$ cat src/rtl/rot_serializer.sv
// ---------------------------------------------------------------------------
// rot_serializer
//
// Purpose:
//   Takes a byte from the barrel rotator output bus with a valid/ready
//   handshake and sends it out one bit per accepted serial transfer.
//   Bit order is chosen by LSB_FIRST. The first bit appears one cycle after
//   the byte is accepted. A new byte can be accepted during the transfer of
//   the final bit, so frames follow each other with no idle cycle.
//
// Configuration:
//   ROT_SERIALIZER_PARITY_EN - when defined, an even-parity bit (XOR of the
//                              eight data bits) follows the data bits, which
//                              gives 9-bit frames. When undefined, frames are
//                              8 bits and the design has no parity logic.
//
// Parameters:
//   LSB_FIRST  0 = send IN[7] first, 1 = send IN[0] first
//
// Ports:
//   CLK        in   clock; all state updates on the rising edge
//   RST        in   asynchronous, active-high reset
//   IN[7:0]    in   rotated byte from the barrel rotator
//   IN_VALID   in   IN holds a byte to transfer
//   IN_READY   out  the block accepts IN this cycle (combinational)
//   SER_READY  in   downstream accepts the current serial bit
//   SER_OUT    out  current serial bit (registered)
//   SER_VALID  out  SER_OUT carries a valid bit
//   SER_LAST   out  current bit is the final bit of the frame
//   BUSY       out  state is not IDLE
// ---------------------------------------------------------------------------
module rot_serializer #(
   parameter bit LSB_FIRST = 1'b0
) (
   input  logic       CLK,
   input  logic       RST,
   input  logic [7:0] IN,
   input  logic       IN_VALID,
   output logic       IN_READY,
   input  logic       SER_READY,
   output logic       SER_OUT,
   output logic       SER_VALID,
   output logic       SER_LAST,
   output logic       BUSY
);

`ifdef ROT_SERIALIZER_PARITY_EN
   typedef enum logic [1:0] {S_IDLE, S_DATA, S_PARITY} state_t;
`else
   typedef enum logic [0:0] {S_IDLE, S_DATA} state_t;
`endif

   state_t     r_state;
   logic [7:0] r_shift;     // byte latched at acceptance, held for the whole frame
   logic [2:0] r_cnt;       // index of the bit currently on SER_OUT
   logic       r_ser_out;
   logic       r_ser_valid;
   logic       r_ser_last;

   logic       w_accept;
   logic       w_adv;
   logic       w_final;
   logic [2:0] w_nxt;
   logic       w_nxt_bit;
   logic       w_first_bit;

   // The bit currently on SER_OUT leaves on this edge.
   assign w_adv    = r_ser_valid & SER_READY;
   // The final bit of the frame leaves on this edge; a new byte may be taken.
   assign w_final  = r_ser_valid & r_ser_last & SER_READY;
   assign IN_READY = (r_state == S_IDLE) | w_final;
   assign w_accept = IN_VALID & IN_READY;

   // Bits are picked from the held byte by index rather than shifted out.
   // For MSB-first order the index is reversed: ~k equals 7-k for 3 bits.
   assign w_nxt       = r_cnt + 3'd1;
   assign w_nxt_bit   = r_shift[LSB_FIRST ? w_nxt : ~w_nxt];
   assign w_first_bit = LSB_FIRST ? IN[0] : IN[7];

   assign SER_OUT   = r_ser_out;
   assign SER_VALID = r_ser_valid;
   assign SER_LAST  = r_ser_last;
   assign BUSY      = (r_state != S_IDLE);

   always_ff @(posedge CLK or posedge RST) begin
      if (RST) begin
         r_state     <= S_IDLE;
         r_shift     <= 8'h00;
         r_cnt       <= 3'd0;
         r_ser_out   <= 1'b0;
         r_ser_valid <= 1'b0;
         r_ser_last  <= 1'b0;
      end else if (w_accept) begin
         // Acceptance takes priority. It happens in IDLE or while the final
         // bit leaves, so that is the back-to-back path too.
         r_state     <= S_DATA;
         r_shift     <= IN;
         r_cnt       <= 3'd0;
         r_ser_out   <= w_first_bit;
         r_ser_valid <= 1'b1;
         r_ser_last  <= 1'b0;
      end else if (w_adv) begin
         case (r_state)
            S_DATA: begin
               if (r_cnt != 3'd7) begin
                  r_cnt     <= w_nxt;
                  r_ser_out <= w_nxt_bit;
`ifdef ROT_SERIALIZER_PARITY_EN
                  r_ser_last <= 1'b0;
`else
                  r_ser_last <= (w_nxt == 3'd7);
`endif
               end else begin
`ifdef ROT_SERIALIZER_PARITY_EN
                  // The eighth data bit has left; the parity bit ends the frame.
                  r_state    <= S_PARITY;
                  r_cnt      <= 3'd0;
                  r_ser_out  <= ^r_shift;
                  r_ser_last <= 1'b1;
`else
                  r_state     <= S_IDLE;
                  r_cnt       <= 3'd0;
                  r_ser_out   <= 1'b0;
                  r_ser_valid <= 1'b0;
                  r_ser_last  <= 1'b0;
`endif
               end
            end
            default: begin
               // End of the frame with no new byte waiting.
               r_state     <= S_IDLE;
               r_cnt       <= 3'd0;
               r_ser_out   <= 1'b0;
               r_ser_valid <= 1'b0;
               r_ser_last  <= 1'b0;
            end
         endcase
      end
   end

endmodule
$ cat config.mk
export PLATFORM = asap7
export DESIGN_NAME = rot_serializer
export DESIGN_NICKNAME = d
export VERILOG_FILES = /design/src/rtl/rot_serializer.sv
export SDC_FILE = /design/constraint.sdc
export NUM_CORES = 1
export LEC_CHECK = 0
export ABC_AREA = 1
export ABC_CLOCK_PERIOD_IN_PS = 255
export BUFFER_PORTS_ARGS = -buffer_cell BUFx4_ASAP7_75t_R
export CORE_UTILIZATION = 55
export CORNER = TC
export DETAILED_ROUTE_END_ITERATION = 16
export HOLD_SLACK_MARGIN = 5.0
export PLACE_DENSITY = 0.8
export SLEW_MARGIN = 15
export SYNTH_ARGS = -nofsm -noshare
export SYNTH_HDL_FRONTEND = slang
export SYNTH_SLANG_ARGS = --single-unit
$ cat constraint.sdc
# times in ps, capacitances in fF
create_clock -name CLK -period 255 [get_ports CLK]
set_clock_uncertainty 20 [all_clocks]
set_input_delay 25.5 -clock CLK [delete_from_list [all_inputs] [get_ports CLK]]
set_output_delay 25.5 -clock CLK [all_outputs]
set_load 10 [all_outputs]
==> impl_metrics.prom <==
# TYPE chip_impl_metric gauge
chip_impl_metric{name="post_route_clock_period_utilization",unit="%"} 99.70
chip_impl_metric{name="path_max_fanout",unit=""} 5
chip_impl_info{name="worst_hold_startpoint",value="IN[6]"} 1
chip_impl_info{name="cp-startpoint",value="SER_VALID$_DFFE_PP0P_"} 1
chip_impl_metric{name="io-pin-count",unit=""} 17
chip_impl_info{name="synth.most_common_cell",value="NOR2x1_ASAP7_75t_R"} 1
chip_impl_metric{name="ctsHtreeMaxLevel",unit=""} 1
chip_impl_info{name="hold_path_class",value="input pin to flip-flop"} 1
chip_impl_metric{name="floorplan.initialDensity",unit="%"} 58.21
chip_impl_info{name="top_layer_used_by_detailed_routing",value="M5"} 1
chip_impl_metric{name="fin_setup_tns",unit="ps"} 0
chip_impl_metric{name="numPortBuffers",unit=""} 16
chip_impl_metric{name="synth_to_final_area_change",unit="%"} 39.96
chip_impl_metric{name="die_w",unit="um"} 6.777
chip_impl_metric{name="timing.reg2reg.setup_slack",unit="ps"} 5
chip_impl_metric{name="syn_avg_cell_area",unit="um2"} 0.1426
chip_impl_metric{name="m2_length",unit="um"} 83
chip_impl_metric{name="route.detailed.drc",unit=""} 0
chip_impl_info{name="critical_path.cell_chain",value="INVx5 > NAND2x2 > OAI21x1 > BUFx6f"} 1
chip_impl_metric{name="yosys.cell_types.count",unit=""} 24
chip_impl_metric{name="total_of_warnings_raised_by_yosys",unit=""} 1
chip_impl_metric{name="cts.path.max_buffers",unit=""} 2
chip_impl_metric{name="layout-drive-gt1-share",unit="%"} 40.71
chip_impl_info{name="critical_path.endpoint_type",value="output port"} 1
chip_impl_metric{name="maximum_number_of_pins_on_one_net_before_global_route_repair",unit=""} 15
chip_impl_info{name="setup_repair_after_global_routing_missed_its_margin",value="true"} 1
chip_impl_metric{name="power.net_switching",unit="mW"} 0.1702
chip_impl_info{name="crit-reg2reg-launch",value="SER_VALID$_DFFE_PP0P_"} 1
chip_impl_metric{name="die_area",unit="um2"} 45.93
chip_impl_metric{name="die_height",unit="um"} 6.777
chip_impl_info{name="worst_r2r_endpoint",value="r_shift[5]$_DFFE_PP0P_"} 1
chip_impl_metric{name="clkLatencyLatePin",unit="ps"} 43
chip_impl_metric{name="placedCellCount",unit=""} 150
chip_impl_metric{name="nNetsFinal",unit=""} 153
chip_impl_metric{name="vias",unit=""} 944
chip_impl_info{name="cts.root.buffer_cell",value="BUFx2_ASAP7_75t_R"} 1
chip_impl_metric{name="detailed_route_vias_per_instance",unit=""} 5.425
chip_impl_metric{name="std_cell_rows",unit=""} 17
chip_impl_metric{name="yosys_register_bits",unit=""} 14
chip_impl_metric{name="finalHoldViolations",unit=""} 0
chip_impl_info{name="run_status",value="complete, no violations"} 1
chip_impl_metric{name="routed-wl-m3",unit="um"} 123
chip_impl_metric{name="internal",unit="mW"} 0.2187
chip_impl_metric{name="timing.slew.headroom",unit="%"} 63.34
chip_impl_metric{name="critical_path.max_stage_delay",unit="ps"} 77
chip_impl_metric{name="count_of_cell_instances_traversed_by_the_critical_path",unit=""} 4
chip_impl_metric{name="worst-endpoint-arrival",unit="ps"} 209
chip_impl_metric{name="leakage",unit="nW"} 12.31
chip_impl_metric{name="drt.antenna.violating_nets",unit=""} 0
chip_impl_info{name="criticalPathCategory",value="flip-flop to output port"} 1
chip_impl_info{name="crit_path_start_kind",value="flip-flop"} 1
chip_impl_metric{name="post-synth-top-area-fraction",unit="%"} 42.28
chip_impl_metric{name="clk_pin_slew",unit="ps"} 27
chip_impl_metric{name="share_comb_of_total_power",unit="%"} 54.0
chip_impl_metric{name="tritoncts.num_buffers",unit=""} 3
chip_impl_metric{name="total_power",unit="mW"} 0.3889
chip_impl_info{name="crit_path_top_delay_cell",value="DFFASRHQNx1_ASAP7_75t_R"} 1
chip_impl_metric{name="worst_ep_required_time",unit="ps"} 210
chip_impl_metric{name="wl_m4",unit="um"} 17
chip_impl_metric{name="dp.final_hpwl",unit="um"} 162.8
chip_impl_metric{name="pwr-share-seq",unit="%"} 34.0
chip_impl_metric{name="power.switching_fraction",unit="%"} 43.76
chip_impl_info{name="critical-path-top-delay-family",value="flip-flops"} 1
chip_impl_metric{name="min_period",unit="ps"} 254.2
chip_impl_metric{name="tightestPinTransition",unit="ps"} 117.3
chip_impl_metric{name="finalSetupViolCount",unit=""} 0
chip_impl_metric{name="fillerInstances",unit=""} 100
chip_impl_metric{name="wl_per_cell",unit="um"} 1.356
chip_impl_metric{name="pins_over_their_slew_limit",unit=""} 0
chip_impl_metric{name="fmaxAchievable",unit="MHz"} 3933
chip_impl_info{name="commonest_register_cell_after_synthesis",value="DFFASRHQNx1_ASAP7_75t_R"} 1
chip_impl_metric{name="power-per-cell-area",unit="nW/um2"} 22130
chip_impl_metric{name="grt_overflow_total",unit=""} 0
chip_impl_metric{name="r2r_cells",unit=""} 6
chip_impl_metric{name="diodes",unit=""} 0
chip_impl_info{name="ranking_of_synthesized_cells_by_instance_count",value="NOR2x1_ASAP7_75t_R (15), DFFASRHQNx1_ASAP7_75t_R (14), INVx1_ASAP7_75t_R (10), AO21x1_ASAP7_75t_R (7), NAND2x1_ASAP7_75t_R (7)"} 1
chip_impl_metric{name="asyncSetResetFlopFracSynth",unit="%"} 100.0
chip_impl_metric{name="maxCapViolCount",unit=""} 0
chip_impl_metric{name="gpl.final_weighted_congestion",unit=""} 0.5099
chip_impl_metric{name="seq_area_frac_synth",unit="%"} 42.28
chip_impl_info{name="synth_top_area_cell",value="DFFASRHQNx1_ASAP7_75t_R"} 1
chip_impl_metric{name="routed_wirelength",unit="um"} 236
chip_impl_metric{name="globalRouteTotalUtil",unit="%"} 7.220
chip_impl_info{name="synth.top_cells.by_area",value="DFFASRHQNx1_ASAP7_75t_R (42%), NOR2x1_ASAP7_75t_R (10%), NOR3x1_ASAP7_75t_R (5.1%)"} 1
chip_impl_metric{name="drt-pass1-iter-count",unit=""} 2
chip_impl_info{name="critPathCapture",value="IN_READY"} 1
chip_impl_metric{name="numClockSinks",unit=""} 14
chip_impl_metric{name="design.core.area",unit="um2"} 21.56
chip_impl_metric{name="timing.critical_path.buf_inv",unit=""} 2
chip_impl_metric{name="vdd_ir_drop_max",unit="mV"} 8.917
chip_impl_metric{name="finish.cell_count_without_fillers",unit=""} 174
chip_impl_metric{name="syn-instance-count",unit=""} 88
chip_impl_metric{name="grt_first_pass_wirelength",unit="um"} 404
chip_impl_metric{name="first_global_vias",unit=""} 939
chip_impl_metric{name="power.clock.fraction",unit="%"} 12.0
chip_impl_info{name="cts_tree",value="built"} 1
chip_impl_metric{name="finish.utilization",unit="%"} 81.47
chip_impl_metric{name="iteration_0_drc_count_of_the_detailed_router",unit=""} 20
chip_impl_metric{name="synth_area",unit="um2"} 12.55
## tightest hold or removal path, stage by stage
cell and delay, ps:
BUFx2_ASAP7_75t_R 15, BUFx4_ASAP7_75t_R 24, AO21x2_ASAP7_75t_R 24
## per-layer routing
layer  global-route usage [%]  vias up
M7                          0        -
M4                      1.925       16
M5                      2.956        0
M6                          0        0
M3                      14.87       63
M2                      15.48      496
M1                          -      369
## how the worst min path moves through the flow
| stage | cells past startpoint | to |
|---|---|---|
| 2_1_floorplan | 2 | SER_VALID$_DFFE_PP0P_ |
| 3_3_place_gp | 2 | r_shift[4]$_DFFE_PP0P_ |
| 3_5_place_dp | 2 | r_shift[4]$_DFFE_PP0P_ |
| 4_1_cts | 3 | r_shift[5]$_DFFE_PP0P_ |
| 5_1_grt | 3 | r_shift[6]$_DFFE_PP0P_ |
| 6_report | 3 | r_shift[6]$_DFFE_PP0P_ |
## power by group through the flow
| stage | Combinational, mW | Clock [mW] | Sequential [mW] |
|---|---|---|---|
| after detailed placement | 0.192 | 0 | 0.136 |
| final | 0.210 | 0.0465 | 0.132 |
| after floorplan | 0.168 | 0 | 0.129 |
| after global placement | 0.190 | 0 | 0.136 |
| after global routing | 0.218 | 0.0492 | 0.134 |
| after CTS | 0.206 | 0.0468 | 0.132 |
## repair_timing
item	CTS	global route
hold buffers	15	1
hold endpoints to repair	22	1
setup buffers	1	2
gates cloned	1	0
setup endpoints to repair	1	8
pin swaps	1	4
gates resized for setup	2	0
## cell type report
type	count	area (um2)	area share, %
clock buffer	4	0.3937	2.241
inverter	14	0.7290	4.149
multi-input combinational	57	6.255	35.60
tie	14	0.6124	3.485
timing repair buffer	37	3.281	18.67
tap	34	0.9914	5.643
sequential	14	5.307	30.21
## placed cells by master, fill, tap and decap left out, types with 2 or more instances in the layout
| cell | synthesis | layout |
|---|---|---|
| BUFx4_ASAP7_75t_R | 0 | 15 |
| OAI21x1_ASAP7_75t_R | 3 | 3 |
| TIEHIx1_ASAP7_75t_R | 1 | 14 |
| AO21x2_ASAP7_75t_R | 2 | 2 |
| NAND2x1_ASAP7_75t_R | 7 | 7 |
| BUFx2_ASAP7_75t_R | 0 | 19 |
| NOR2x2_ASAP7_75t_R | 2 | 2 |
| NAND2x2_ASAP7_75t_R | 3 | 3 |
| INVx1_ASAP7_75t_R | 10 | 10 |
| BUFx3_ASAP7_75t_R | 2 | 5 |
| INVx2_ASAP7_75t_R | 3 | 2 |
| NOR3x1_ASAP7_75t_R | 4 | 4 |
| NOR2x1_ASAP7_75t_R | 15 | 16 |
| AO21x1_ASAP7_75t_R | 7 | 7 |
| AO22x2_ASAP7_75t_R | 2 | 2 |
| AOI21x1_ASAP7_75t_R | 4 | 4 |
| DFFASRHQNx1_ASAP7_75t_R | 14 | 14 |
## metrics by stage
stage	cell area (um2)	setup slack, ps	hold slack (ps)
2_1_floorplan	13.14	-29.85	10.34
3_3_place_gp	15.62	14.15	37.67
3_5_place_dp	15.62	8.526	38.01
4_1_cts	17.32	-0.1896	7.022
5_1_grt	17.57	-5.128	5.701
6_report	17.57	0.7724	7.294
## cells by family after synthesis
group / count (synthesis) / share of synthesized area, %
DFF: 14 / 42.28
and+or+nand+nor: 33 / 28.22
xor gates and xnor gates: 1 / 1.278
AOI/OAI and AO/OA: 22 / 19.63
buffers and inverters: 17 / 8.246
other: 1 / 0.3484
## registers in the layout, indices dropped and copies added (netlist names)
| register | flops |
|---|---|
| r_shift | 7 |
| r_cnt | 3 |
| BUSY | 1 |
| SER_LAST | 1 |
| SER_OUT | 1 |
| SER_VALID | 1 |
Power figures use the tool's default switching activity.
